**config.mk**
```make
export PLATFORM = asap7
export DESIGN_NAME = spi_controller_mode
export DESIGN_NICKNAME = d
export VERILOG_FILES = /design/src/rtl/spi_controller_mode.sv
export SDC_FILE = /design/constraint.sdc
export NUM_CORES = 1
export LEC_CHECK = 0
export BUFFER_PORTS_ARGS = -buffer_cell BUFx2_ASAP7_75t_R
export CORE_MARGIN = 1.5
export CORE_UTILIZATION = 35
export CORNER = BC
export DETAILED_ROUTE_END_ITERATION = 10
export PLACE_DENSITY = 0.54
export SLEW_MARGIN = 20
export SYNTH_ARGS = -nofsm -noshare
export SYNTH_HDL_FRONTEND = slang
export SYNTH_SLANG_ARGS = --single-unit
```
**constraint.sdc**
```tcl
# times in ps, capacitances in fF
create_clock -name sys_clk -period 200 [get_ports sys_clk]
set_clock_uncertainty 20 [all_clocks]
set_input_delay 20 -clock sys_clk [delete_from_list [all_inputs] [get_ports sys_clk]]
set_output_delay 20 -clock sys_clk [all_outputs]
set_load 2 [all_outputs]
```
**src/rtl/spi_controller_mode.sv**
```systemverilog
// SPI controller: one full-duplex MSB-first transfer per start request, with
// run-time CPOL/CPHA, programmable half-period and one-hot-low peripheral select.
module spi_controller_mode #(
  parameter int unsigned SPI_DATA_WIDTH = 8,
  parameter int unsigned PERI_CNT       = 4,
  parameter int unsigned P_ADDR_WIDTH   = 2,
  parameter int unsigned DIV_WIDTH      = 8
) (
  input  logic                      sys_clk,
  input  logic                      sync_rst,
  input  logic                      sys_clk_en,
  input  logic                      start_txn,
  input  logic [SPI_DATA_WIDTH-1:0] tx_data,
  input  logic [P_ADDR_WIDTH-1:0]   p_addr,
  input  logic                      cpol,
  input  logic                      cpha,
  input  logic [DIV_WIDTH-1:0]      clk_div,
  output logic                      busy,
  output logic                      done,
  output logic [SPI_DATA_WIDTH-1:0] rx_data,
  input  logic                      cipo,
  output logic                      copi,
  output logic                      p_clk,
  output logic [PERI_CNT-1:0]       p_sel_n
);

  localparam int unsigned EdgeW = $clog2(2 * SPI_DATA_WIDTH + 1);
  // Edge count before the final p_clk edge of a transfer.
  localparam logic [EdgeW-1:0] LastM1 = EdgeW'(2 * SPI_DATA_WIDTH - 1);

  typedef enum logic [1:0] {StIdle, StSetup, StXfer, StHold} state_e;

  state_e                    state_q, state_d;
  logic [DIV_WIDTH-1:0]      div_cnt_q, div_cnt_d;
  logic [DIV_WIDTH-1:0]      div_q, div_d;
  logic [EdgeW-1:0]          edge_q, edge_d;
  logic [SPI_DATA_WIDTH-1:0] tx_sh_q, tx_sh_d;
  logic [SPI_DATA_WIDTH-1:0] rx_sh_q, rx_sh_d;
  logic [SPI_DATA_WIDTH-1:0] rx_q, rx_d;
  logic                      done_q, done_d;
  logic                      copi_q, copi_d;
  logic                      pclk_q, pclk_d;
  logic [PERI_CNT-1:0]       sel_q, sel_d;
  logic                      cpol_q, cpol_d;
  logic                      cpha_q, cpha_d;

  logic accept;
  logic tick;
  logic edge_fire;

  assign accept = start_txn && (32'(p_addr) < PERI_CNT);
  assign tick   = (div_cnt_q == div_q);

  // State and datapath registers; reset wins over the clock enable.
  always_ff @(posedge sys_clk) begin
    if (sync_rst) begin
      state_q   <= StIdle;
      div_cnt_q <= '0;
      div_q     <= '0;
      edge_q    <= '0;
      tx_sh_q   <= '0;
      rx_sh_q   <= '0;
      rx_q      <= '0;
      done_q    <= 1'b0;
      copi_q    <= 1'b0;
      pclk_q    <= 1'b0;
      sel_q     <= '1;
      cpol_q    <= 1'b0;
      cpha_q    <= 1'b0;
    end else if (sys_clk_en) begin
      state_q   <= state_d;
      div_cnt_q <= div_cnt_d;
      div_q     <= div_d;
      edge_q    <= edge_d;
      tx_sh_q   <= tx_sh_d;
      rx_sh_q   <= rx_sh_d;
      rx_q      <= rx_d;
      done_q    <= done_d;
      copi_q    <= copi_d;
      pclk_q    <= pclk_d;
      sel_q     <= sel_d;
      cpol_q    <= cpol_d;
      cpha_q    <= cpha_d;
    end
  end

  // Next-state: each phase ends when the half-period counter expires.
  always_comb begin
    state_d = state_q;
    unique case (state_q)
      StIdle:  if (accept) state_d = StSetup;
      StSetup: if (tick) state_d = StXfer;
      StXfer:  if (tick && (edge_q == LastM1 + 1'b1)) state_d = StHold;
      StHold:  if (tick) state_d = StIdle;
      default: state_d = StIdle;
    endcase
  end

  // Datapath next values: latch on start, act on each p_clk edge, publish on exit.
  always_comb begin
    div_cnt_d = div_cnt_q;
    div_d     = div_q;
    edge_d    = edge_q;
    tx_sh_d   = tx_sh_q;
    rx_sh_d   = rx_sh_q;
    rx_d      = rx_q;
    done_d    = 1'b0;
    copi_d    = copi_q;
    pclk_d    = pclk_q;
    sel_d     = sel_q;
    cpol_d    = cpol_q;
    cpha_d    = cpha_q;
    edge_fire = 1'b0;

    if (state_q != StIdle) begin
      div_cnt_d = tick ? '0 : div_cnt_q + 1'b1;
    end

    unique case (state_q)
      StIdle: begin
        if (accept) begin
          div_cnt_d = '0;
          div_d     = clk_div;
          edge_d    = '0;
          tx_sh_d   = tx_data;
          rx_sh_d   = '0;
          copi_d    = tx_data[SPI_DATA_WIDTH-1];
          pclk_d    = cpol;
          cpol_d    = cpol;
          cpha_d    = cpha;
          for (int unsigned i = 0; i < PERI_CNT; i++) begin
            sel_d[i] = (32'(p_addr) != i);
          end
        end
      end
      StSetup: edge_fire = tick;
      StXfer:  edge_fire = tick && (edge_q != LastM1 + 1'b1);
      StHold: begin
        if (tick) begin
          done_d = 1'b1;
          rx_d   = rx_sh_q;
          sel_d  = '1;
          pclk_d = cpol_q;
        end
      end
      default: ;
    endcase

    // edge_q even means the edge now firing is a leading edge.
    if (edge_fire) begin
      edge_d = edge_q + 1'b1;
      pclk_d = ~pclk_q;
      if (!edge_q[0]) begin
        if (cpha_q) begin
          copi_d  = tx_sh_q[SPI_DATA_WIDTH-1];
          tx_sh_d = tx_sh_q << 1;
        end else begin
          rx_sh_d = {rx_sh_q[SPI_DATA_WIDTH-2:0], cipo};
        end
      end else begin
        if (cpha_q) begin
          rx_sh_d = {rx_sh_q[SPI_DATA_WIDTH-2:0], cipo};
        end else if (edge_q != LastM1) begin
          copi_d  = tx_sh_q[SPI_DATA_WIDTH-2];
          tx_sh_d = tx_sh_q << 1;
        end
      end
    end
  end

  // Outputs are straight from registers except busy, which decodes the state.
  always_comb begin
    busy    = (state_q != StIdle);
    done    = done_q;
    rx_data = rx_q;
    copi    = copi_q;
    p_clk   = pclk_q;
    p_sel_n = sel_q;
  end

endmodule

```
# Yosys cells after proc, flatten, opt, wreduce, memory -nomap -nowiden
# Cells that the tools add are included.
# classes
n_addsub	2
n_eq_ne	16
mux	42
bitwise	1
n_reduce_logical	15
# ops
op	count
$mux 8	17
$mux 5	3
$mux 1	12
$ne 2x2->1 const B	6
$reduce_bool 2->1	5
$reduce_and 3->1	3
$add 8x1->8 const B	1
$eq 8x8->1	1
$mux 2	4
$mux 4	2
$pmux 2 s4	1
$pmux 4 s2	1
$reduce_and 4->1	2
$ne 3x3->1 const B	2
$add 5x1->5 const B	1
$eq 5x5->1 const B	1
$ne 5x4->1 const B	1
$ne 5x5->1 const B	1
$reduce_and 5->1	1
$eq 2x2->1 const B	2
$pmux 1 s2	2
$reduce_bool 3->1	1
$eq 2x1->1 const B	1
$logic_and 1x1->1	2
3 further kinds	3
# totals
regBits	56
in_bits	25
out_inout_bits	16
word_cells	89

# Depth between registers and ports, before layout
# Gate-level depths: netlist (run 1).
# depth
word_depth	6
depth_mapped	8
depth_no_buf	6

# Least setup slack after synthesis (run 1)
# Ideal clock, no wire load.
# synth_timing
path_type	register to register
start	register div_cnt_q[2]
end	register rx_sh_q[0]
setup_ps	14.0
arrival_ps	191.1
setup_slack_ps	-25.1
stages_incl_launch_ff	8
n_path_buf	2
synth_period_minus_slack_ps	225.1
cell_sequence	DFFHQNx1 -> XNOR2x2 -> AND4x1 -> BUFx3 -> NAND3x1 -> OR4x1 -> BUFx6f -> OAI22x1
# synth_between
elab_chain_len	4
# synth_lines
item	line_no	rtl
start: declaration	34	logic [DIV_WIDTH-1:0] div_cnt_q, div_cnt_d;
start signal: assignment	72	div_cnt_q <= div_cnt_d;
$eq 8x8->1 (*)	52	assign tick = (div_cnt_q == div_q);
$logic_and 1x1->1	137	StXfer: edge_fire = tick && (edge_q != LastM1 + 1'b1);
$pmux 1 s2 (*)	119	unique case (state_q)
$mux 8 (*)	150	if (edge_fire) begin
end signal: assignment	76	rx_sh_q <= rx_sh_d;
end: declaration	38	logic [SPI_DATA_WIDTH-1:0] rx_sh_q, rx_sh_d;
# Every way passes the cells marked *; elsewhere a longest branch is shown, timed or not.
# A chain may end at the register's enable or synchronous reset.

# Worst setup path in the final report (run 1)
# layout_timing
start	register state_q[1]
end	register rx_sh_q[5]
# layout_between
elab_chain_len	5
elab_cells_between_ends	9
# layout_lines
item	line_no	rtl
start: declaration	33	state_e state_q, state_d;
start signal: assignment	57	state_q <= StIdle;
start signal: assignment	71	state_q <= state_d;
$logic_not 2->1	119	
$mux 8	119	
$mux 8, on equally long branches	154, 161	
$mux 8	153	if (!edge_q[0]) begin
$mux 8 (*)	150	
# Marks and branches as above.

==> metrics.yaml, run 1 <==
critPathKind: "flip-flop to flip-flop"
endpoint_kind: "flip-flop"
ios: 41
ir_worst_vdd_v: 0.00636
post_drt_wl_per_cell_um: 1.86
rsz0062_at_grt: "yes"
cp_slowest_cell: "DFFHQNx1"
status: "complete, but fails checks"
grt_pass1_vias: 3402
reg2reg_setup_slack_ps: -23
synth_cell_type_count: 35
yosysSeqAreaShare_pct: 36.4
nNetsFinal: 509
synth.area.top_cells: "DFFHQNx1, OA211x2, NAND2x1"
antennaDiodeCount: 0
cts_sinks: 56
cts-buffers-inserted: 5
first_pass_iters: 4
cts_tree: "built"
setup_slack_ps: -22.8
drc: 0
io_buffers: 40
synth_top_area_share_pct: 36.4
ctsHtreeMaxLevel: 2
totalWireLength_mm: 1.05
pre_cts_ws_ps: -27.9
fin_crit_ps: 223
worst_ep_arrival_time_ps: 238
start_kind: "flip-flop"
initial_utilization_pct: 35.9
synth_area_sq_um: 44.9
n_fill_cell: 630
leakage_uw: 0.0420
power_density_nw_per_um2: 18700
dieArea_sq_um: 205
hold_viol_final: 0
clkTransAtPathRegs_ps: 26
syn_area_per_cell_sq_um: 0.129
crit_top_cell: "BUFx6f"
die_w_um: 14.3
fin_setup_tns_ps: -603
max_slew_margin_pct: 84.8
via_per_inst: 6.59
cp_max_fo: 8
maxSlewViolCount: 0
violations: "setup timing"
path_buf_inv: 4
synth_fp_nets: 374
cp.required_ps: 216
grt.total_usage_pct: 6.00
hpwl_um: 682
core_sq_um: 125
period_share_pct: 111
ys_warn_count: 1
max_freq_mhz: 4490
clockRootBuffer: "BUFx4"
clock_path_buffers: 2
fp-row-count: 41
place.gp.congestion: 0.512
async_flop_share_pct: 0
num_vias: 3735
ant_nets: 0
worst_pin_slew_ps: 48.8
drive_gt1_share_pct: 50.7
finalInstanceArea_sq_um: 60.2
grt_pass1_wl_mm: 1.63
path_cells: "BUFx6f -> BUFx6f -> NOR2x2 -> AOI211x1 -> BUFx3 -> NAND3x2 -> OR4x1 -> BUFx6f -> OAI22x1"
yosys.area.top_type: "DFFHQNx1"
clkLatencyLatePin_ps: 48
syn_inst: 349
synth_seq_cells: 56
path_delay_family: "buffers and inverters"
overflow: 0
cap_violations: 0
synth_flop_cell: "DFFHQNx1"
setup_viol: 50
first_iter_violations: 113
hold_class: "input port to flip-flop"
die_y_um: 14.3
placed_area_sq_um: 53.7
max_stage_delay_ps: 42
area_growth_pct: 34.1
grt_max_degree: 43
## cell usage in the layout, fill, tap and decap left out, types with 3 or more instances in the layout
master	synthesis	routed
NOR2x1	21	19
OAI22x1	12	12
OR4x1	7	7
AO32x1	8	8
AND2x2	10	9
BUFx2	15	86
INVx1	37	36
OR3x1	14	14
OA21x2	21	21
BUFx3	5	56
OA211x2	26	26
AND4x1	11	10
AOI21x1	3	3
AO21x1	26	25
OAI21x1	3	3
NAND2x1	30	30
AND3x1	11	9
BUFx6f	5	10
AND3x4	0	5
DFFHQNx2	0	3
XNOR2x2	8	8
BUFx4	0	5
DFFHQNx1	56	53
## kinds of logic (layout without fill, tap and decap cells)
kind of cell           count (synthesis)  count (layout)  share of synthesized area [%]
XOR/XNOR                              11              11                           3.99
flip-flops                            56              56                           36.4
AO/OA/AOI/OAI                        107             107                           27.4
AND/OR/NAND/NOR                      112             114                           23.3
buffers and inverters                 63             197                           8.90
## worst reg2reg max path, stage delays in order (launching register included)
cell,delay [ps]
DFFHQNx1,42
BUFx6f,15
BUFx6f,13
NOR2x2,6
AOI211x1,18
BUFx3,20
NAND3x2,12
OR4x1,32
BUFx6f,18
OAI22x1,14
## per-layer routing
metal  routed length, um  share of wire (%)  GRT usage (%)  vias to the layer above
M5                    37                3.5           2.10                        0
M1                     -                  -              -                     1495
M2                   429                 41           14.1                     2014
M3                   503                 48           11.2                      192
M7                     0                  0              0                        -
M4                    81                7.7           1.90                       34
M6                     0                  0              0                        0
## power by group
part	internal, uW	total, uW	switching (uW)
Clock	200	363	163
Sequential	444	458	13.4
Combinational	162	304	142
## final timing paths
check / depth (start not counted) / endpoint / startpoint
max: 9 / rx_sh_q[5] / state_q[1]
min: 5 / div_cnt_q[3] / sync_rst
max reg2reg: 9 / rx_sh_q[5] / state_q[1]
min reg2reg: 1 / rx_sh_q[7] / rx_sh_q[7]
## sequential cells by signal (all words and copies together) (netlist names), 2 cells and up
name	flops
tx_sh_q	8
rx_sh_q	8
p_sel_n	4
state_q	2
div_cnt_q	8
rx_data	8
div_q	8
edge_q	5
## Yosys cell counts, drive strengths merged (11+ instances only)
library cell  number
AND3              12
AND4              11
AO21              26
BUF               26
DFFHQN            56
INV               37
NAND2             30
NOR2              21
OA21              21
OA211             26
OAI22             12
OR3               14
## layout make-up
type	count	area (sq um)	share of cell area [%]
multi-input cells	232	25.6	42.6
flip-flops and latches	56	16.4	27.2
repair buffers	152	12.6	21.0
well taps	82	2.39	3.97
inverters	37	1.63	2.71
clock buffers	7	1.39	2.30
clock inverters	1	0.146	0.242
## what timing repair did
item,in CTS,in global routing
setup buffers,5,1
endpoints found under the hold margin,24,0
endpoints found under the setup margin,47,57
pin swaps,11,9
hold buffers,46,0
cloned,2,3
resized for setup,7,7
## stage by stage
| step | power [uW] | utilization [%] | std cells | hold WS, ps |
|---|---|---|---|---|
| after floorplan | 672 | - | 349 | 1.35 |
| after global placement | 738 | 43.0 | 502 | 13.9 |
| after detailed placement | 739 | 43.0 | 502 | 14.7 |
| after CTS | 1120 | 47.6 | 563 | 0.343 |
| after global routing | 1150 | 48.2 | 567 | 0.644 |
| final | 1120 | 48.2 | 567 | 0.602 |
(Power assumes the default switching activity.)
==> inputs of run 2 (changes only) <==
Settings changed: CORE_UTILIZATION 35 to 30, CTS_CLUSTER_SIZE set to 40, PLACE_DENSITY 0.54 to 0.48.
==> run 2 against run 1 <==
Effect of this change:
- largest cell class unchanged
- fmax up 1.7%
- the run still ends with setup timing unresolved
- sequential power about the same
- worst setup slack better by 3.7 ps
- count of clock-buffer cells in the layout down 1
- via count down 3.1%
- final area up 0.31%
- final cell count up 0.88%
- largest power group unchanged
- clock power down 17%
==> metrics.yaml, run 2 (synthesis gave the netlist of run 1 again) <==
holdCritStartpoint: "cpha"
leakage_uw: 0.0417  # -0.58%
drc: 0  # unchanged
reg2reg_setup_slack_ps: -19  # +4 ps
die_y_um: 15.2  # +6.3%
via_per_inst: 6.33  # -3.9%
timing.rr.start: "div_q[4]"
max_freq_mhz: 4560  # +1.7%
clkTransAtPathRegs_ps: 26  # about the same
first_iter_violations: 53  # -53%
nNetsFinal: 508  # -0.20%
cts_tree: "built"
worst_ep_arrival_time_ps: 234  # -4 ps
hpwl_um: 707  # +3.7%
cp_max_fo: 8  # unchanged
initial_utilization_pct: 31.0  # -5.0 points
antennaDiodeCount: 0  # unchanged
violations: "setup timing"
hold_viol_final: 0  # unchanged
worst_pin_slew_ps: 50.7  # +1.94 ps
ios: 41  # unchanged
clockRootBuffer: "BUFx4"
crit_top_cell: "BUFx6f"
grt.total_usage_pct: 5.72  # -0.28 points
cts-buffers-inserted: 5  # unchanged
grt_pass1_wl_mm: 1.70  # +4.6%
area_growth_pct: 34.5
power_density_nw_per_um2: 17700  # -5.4%
cap_violations: 0  # unchanged
maxSlewViolCount: 0  # unchanged
dieArea_sq_um: 232  # +13%
fp-row-count: 44  # +7.3%
cts_sinks: 56  # unchanged
io_buffers: 40  # unchanged
max_slew_margin_pct: 84.1  # -0.61 points
final_common_cell: "BUFx2"
ir_worst_vdd_v: 0.00530  # -17%
max_stage_delay_ps: 46  # +4 ps
drive_gt1_share_pct: 50.4  # -0.31 points
endpoint_kind: "flip-flop"
ant_nets: 0  # unchanged
first_pass_iters: 3  # -1
grt_pass1_vias: 3572  # +5.0%
die_w_um: 15.2  # +6.3%
wl_m2_um: 439  # +2.3%
clkLatencyLatePin_ps: 48  # about the same
setup_viol: 54  # +8.0%
num_vias: 3620  # -3.1%
overflow: 0  # unchanged
final_cell_mix: "BUFx2, DFFHQNx1, BUFx3"
dr_wl_m4_um: 64  # -21%
clock_path_buffers: 2  # unchanged
route.m3.wl_um: 512  # +1.8%
fin_crit_ps: 219  # -3.73 ps
period_share_pct: 110  # -1.9 points
critPathKind: "flip-flop to flip-flop"
post_drt_wl_per_cell_um: 1.84  # -0.97%
place.gp.congestion: 0.506  # -1.1%
cp.required_ps: 215  # about the same
ctsHtreeMaxLevel: 2  # unchanged
rsz0062_at_grt: "yes"
totalWireLength_mm: 1.05  # about the same
cp_slowest_cell: "DFFHQNx1"
path_cells: "XNOR2x2 -> AND4x1 -> BUFx6f -> NAND3x2 -> OR4x1 -> BUFx6f -> OAI22x1"
grt_max_degree: 38  # -12%
start_kind: "flip-flop"
final_util_pct: 41.7  # -6.5 points
status: "complete, but fails checks"
setup_slack_ps: -19.1  # +3.73 ps
core_sq_um: 145  # +16%
cp-startpoint: "div_q[4]"
n_fill_cell: 749  # +19%
finalPower_uw: 1070  # -5.1%
hold_class: "input port to flip-flop"
-- run 2: changes by cell type in the layout (fill, tap and decap cells not counted), sizes merged --
cell     previous run  this run
BUF               159       157
CKINVDC             0         1
-- run 2: timing repair --
item / CTS / global route
pin swaps: 14 / 14
hold endpoints to repair: 24 / 0
hold buffers: 45 / 0
endpoints found under the setup margin: 55 / 55
setup buffers: 9 / 1
gates resized for setup: 13 / 2
gates cloned: 5 / 0
-- run 2: path summary, 6_finish.rpt --
kind | depth (start not counted) | to
setup / recovery | 7 | rx_sh_q[2]
hold / removal | 4 | cpha_q
setup reg to reg | 7 | rx_sh_q[2]
hold reg to reg | 1 | rx_sh_q[7]
-- run 2: final cells by class --
cell class | count | area [sq um] | area share [%]
multi-input cells | 232 | 25.6 | 42.4
flip-flops and latches | 56 | 16.4 | 27.1
repair buffers | 151 | 12.8 | 21.2
well taps | 88 | 2.57 | 4.25
inverters | 37 | 1.65 | 2.73
clock buffers | 6 | 0.948 | 1.57
clock inverters | 2 | 0.437 | 0.724
-- run 2: metrics by stage --
stage,instances,TNS (ps),worst slack [ps],hold slack (ps),instance area (sq um)
floorplan,349,-493,-19.4,1.35,45.5
detailed placement,507,-959,-29.9,13.8,53.8
finish,572,-521,-19.1,0.425,60.4
global placement,507,-897,-26.8,13.8,53.8
global route,572,-849,-24.2,0.281,60.4
CTS,571,-464,-17.6,0.394,60.2
-- run 2: where the power goes --
part	internal, uW	switching (uW)	leakage (uW)
Combinational	166	143	0.0315
Sequential	444	13.6	0.00917
Clock	137	163	0.00103
Total	747	320	0.0417
-- run 2: worst max-delay path, delay by kind of cell (launching register included) --
family          cells  cell delay (ps)
buf+inv             2               34
simple gates        3               67
flops               1               46
compound gates      1               11
xor+xnor            1               24
-- run 2: per-layer routing --
| layer | share of wire (%) | GRT usage, % |
|---|---|---|
| M5 | 3.2 | 1.58 |
| M3 | 49 | 11.5 |
| M2 | 42 | 12.8 |
| M4 | 6.1 | 1.86 |
| M7 | 0 | 0 |
| M6 | 0 | 0 |
==> inputs of run 3 (changes only) <==
--- a/config.mk
+++ b/config.mk
@@ -7,5 +7,6 @@
 export LEC_CHECK = 0
+export ABC_CLOCK_PERIOD_IN_PS = 200
 export BUFFER_PORTS_ARGS = -buffer_cell BUFx2_ASAP7_75t_R
 export CORE_MARGIN = 1.5
-export CORE_UTILIZATION = 30
+export CORE_UTILIZATION = 25
 export CORNER = BC
@@ -13,3 +14,3 @@
 export DETAILED_ROUTE_END_ITERATION = 10
-export PLACE_DENSITY = 0.48
+export PLACE_DENSITY = 0.42
 export SLEW_MARGIN = 20
==> constraint.sdc (replaced) <==
# times in ps, capacitances in fF
create_clock -name sys_clk -period 200 [get_ports sys_clk]
set_clock_uncertainty 20 [all_clocks]
set_input_delay 30 -clock sys_clk [delete_from_list [all_inputs] [get_ports sys_clk]]
set_output_delay 30 -clock sys_clk [all_outputs]
set_load 2 [all_outputs]
==> run 3 against run 2 <==
Effect of this change:
- the flow still finishes with violations (setup timing)
- global-route usage decreased by 0.92 points
- core utilization decreased by 8.3 points
- routed wire length decreased by 2.3%
- register-to-register slack about the same
- non-clock buffer count decreased by 16
- hold slack improved by 1.6 ps
- sequential cell count unchanged
- sequential share of layout area increased by 0.75 points
- critical path type unchanged
- largest cell class unchanged
==> metrics.yaml, run 3 (synthesis gave the netlist of run 1 again) <==
status: "complete, but fails checks"
grt.total_usage_pct: 4.80  # -0.92 points
post_drt_wl_per_cell_um: 1.82  # -0.90%
cp.required_ps: 219  # +4 ps
fin_crit_ps: 219  # +0.0260 ps
max_freq_mhz: 4560  # about the same
ios: 41  # unchanged
die_y_um: 16.4  # +7.7%
hold_class: "input port to flip-flop"
first_pass_iters: 3  # unchanged
r2r-end: "edge_q[4]"
power_density_nw_per_um2: 17300  # -2.3%
start_kind: "flip-flop"
drive_gt1_share_pct: 48.9  # -1.5 points
max_slew_margin_pct: 82.1  # -2.1 points
clkLatencyLatePin_ps: 47  # about the same
grt_pass1_vias: 3362  # -5.9%
hold_slack_ps: 2.03  # +1.60 ps
final_util_pct: 33.4  # -8.3 points
endpoint_kind: "flip-flop"
die_w_um: 16.4  # +7.7%
whs_path_depth: 4  # unchanged
ir_worst_vdd_v: 0.00461  # -13%
period_share_pct: 110  # about the same
cp_max_fo: 8  # unchanged
ctsHtreeMaxLevel: 2  # unchanged
reg2reg_setup_slack_ps: -19  # about the same
clkTransAtPathRegs_ps: 24  # about the same
num_vias: 3445  # -4.8%
cap_violations: 0  # unchanged
n_fill_cell: 849  # +13%
ant_nets: 0  # unchanged
setup_viol: 42  # -22%
io_buffers: 40  # unchanged
drc: 0  # unchanged
first_iter_violations: 56  # +5.7%
hpwl_um: 723  # +2.2%
leakage_uw: 0.0407  # -2.6%
final_common_cell: "BUFx2"
worst_ep_arrival_time_ps: 238  # +4 ps
setup_slack_ps: -19.1  # -0.0260 ps
initial_utilization_pct: 25.4  # -5.5 points
final_cell_mix: "BUFx2, BUFx3, DFFHQNx1"
area_growth_pct: 31.1
totalWireLength_mm: 1.03  # -2.3%
fp-row-count: 49  # +11%
maxSlewViolCount: 0  # unchanged
fin_setup_tns_ps: -452  # +68.6 ps
clockRootBuffer: "BUFx4"
cp-startpoint: "div_cnt_q[2]"
rsz0062_at_grt: "yes"
rr_worst_depth: 7  # unchanged
use_m4_pct: 1.49  # -0.38 points
place.gp.congestion: 0.523  # +3.4%
timing.rr.start: "div_cnt_q[2]"
core_sq_um: 176  # +22%
use_m2_pct: 10.8  # -2.0 points
hold_viol_final: 0  # unchanged
violations: "setup timing"
grt_max_degree: 43  # +13%
grt_use_m3_pct: 9.55  # -1.9 points
cts-buffers-inserted: 5  # unchanged
clock_path_buffers: 2  # unchanged
overflow: 0  # unchanged
grt_pass1_wl_mm: 1.65  # -3.2%
placed_area_sq_um: 53.8  # about the same
top_usage_layer: "M2"
cts_sinks: 56  # unchanged
holdCritStartpoint: "sync_rst"
via_per_inst: 6.11  # -3.5%
finalInstanceArea_sq_um: 58.9  # -2.5%
dieArea_sq_um: 269  # +16%
antennaDiodeCount: 0  # unchanged
worst_pin_slew_ps: 57.4  # +6.69 ps
whs_endpoint: "div_cnt_q[3]"
cts_tree: "built"
critPathKind: "flip-flop to flip-flop"
nNetsFinal: 490  # -3.5%
[run 3: worst max path at each step]
stage	endpoint	depth (start not counted)
final	edge_q[4]	7
after floorplan	rx_sh_q[0]	6
after detailed placement	tx_sh_q[2]	6
after CTS	rx_sh_q[5]	6
after global routing	copi	6
after global placement	tx_sh_q[6]	6
[run 3: where the power goes]
| part | total [uW] | internal [uW] | switching, uW |
|---|---|---|---|
| clock | 261 | 104 | 157 |
| combinational | 298 | 160 | 138 |
| sequential | 458 | 444 | 13.7 |
| total | 1020 | 708 | 308 |
[run 3: cell type report]
type                    instances  area, sq um  area share, %
repair buffers                135         11.6           19.7
clock inverters                 2        0.423          0.718
clock buffers                   6        0.744           1.26
well taps                      98         2.86           4.85
flip-flops and latches         56         16.4           27.9
inverters                      37         1.66           2.82
multi-input cells             230         25.2           42.8
[run 3: stage by stage]
stage                     std cells  total power, uW  setup slack, ps
after floorplan                 349              672            -19.4
after global placement          514              729            -20.5
after detailed placement        514              728            -22.0
after CTS                       559             1020            -18.9
after global routing            564             1050            -24.8
final                           564             1020            -19.1
[run 3: timing repair]
item,CTS,global route
hold buffers,27,0
setup buffers,10,5
pin swaps,11,13
hold endpoints to repair,18,0
endpoints found under the setup margin,45,51
resized for setup,18,1
[run 3: worst max-delay path, stage by stage (launching register included)]
cell and delay [ps]:
DFFHQNx2 46, XNOR2x2 23, AND4x1 24, BUFx6f 17, BUFx3 16, AND4x1 21
AO211x2 20, AO33x2 22
[run 3: metal layers]
| metal | wire length, um | share of wire, % |
|---|---|---|
| M2 | 437 | 43 |
| M7 | 0 | 0 |
| M6 | 0 | 0 |
| M5 | 35 | 3.4 |
| M4 | 53 | 5.2 |
| M3 | 501 | 49 |
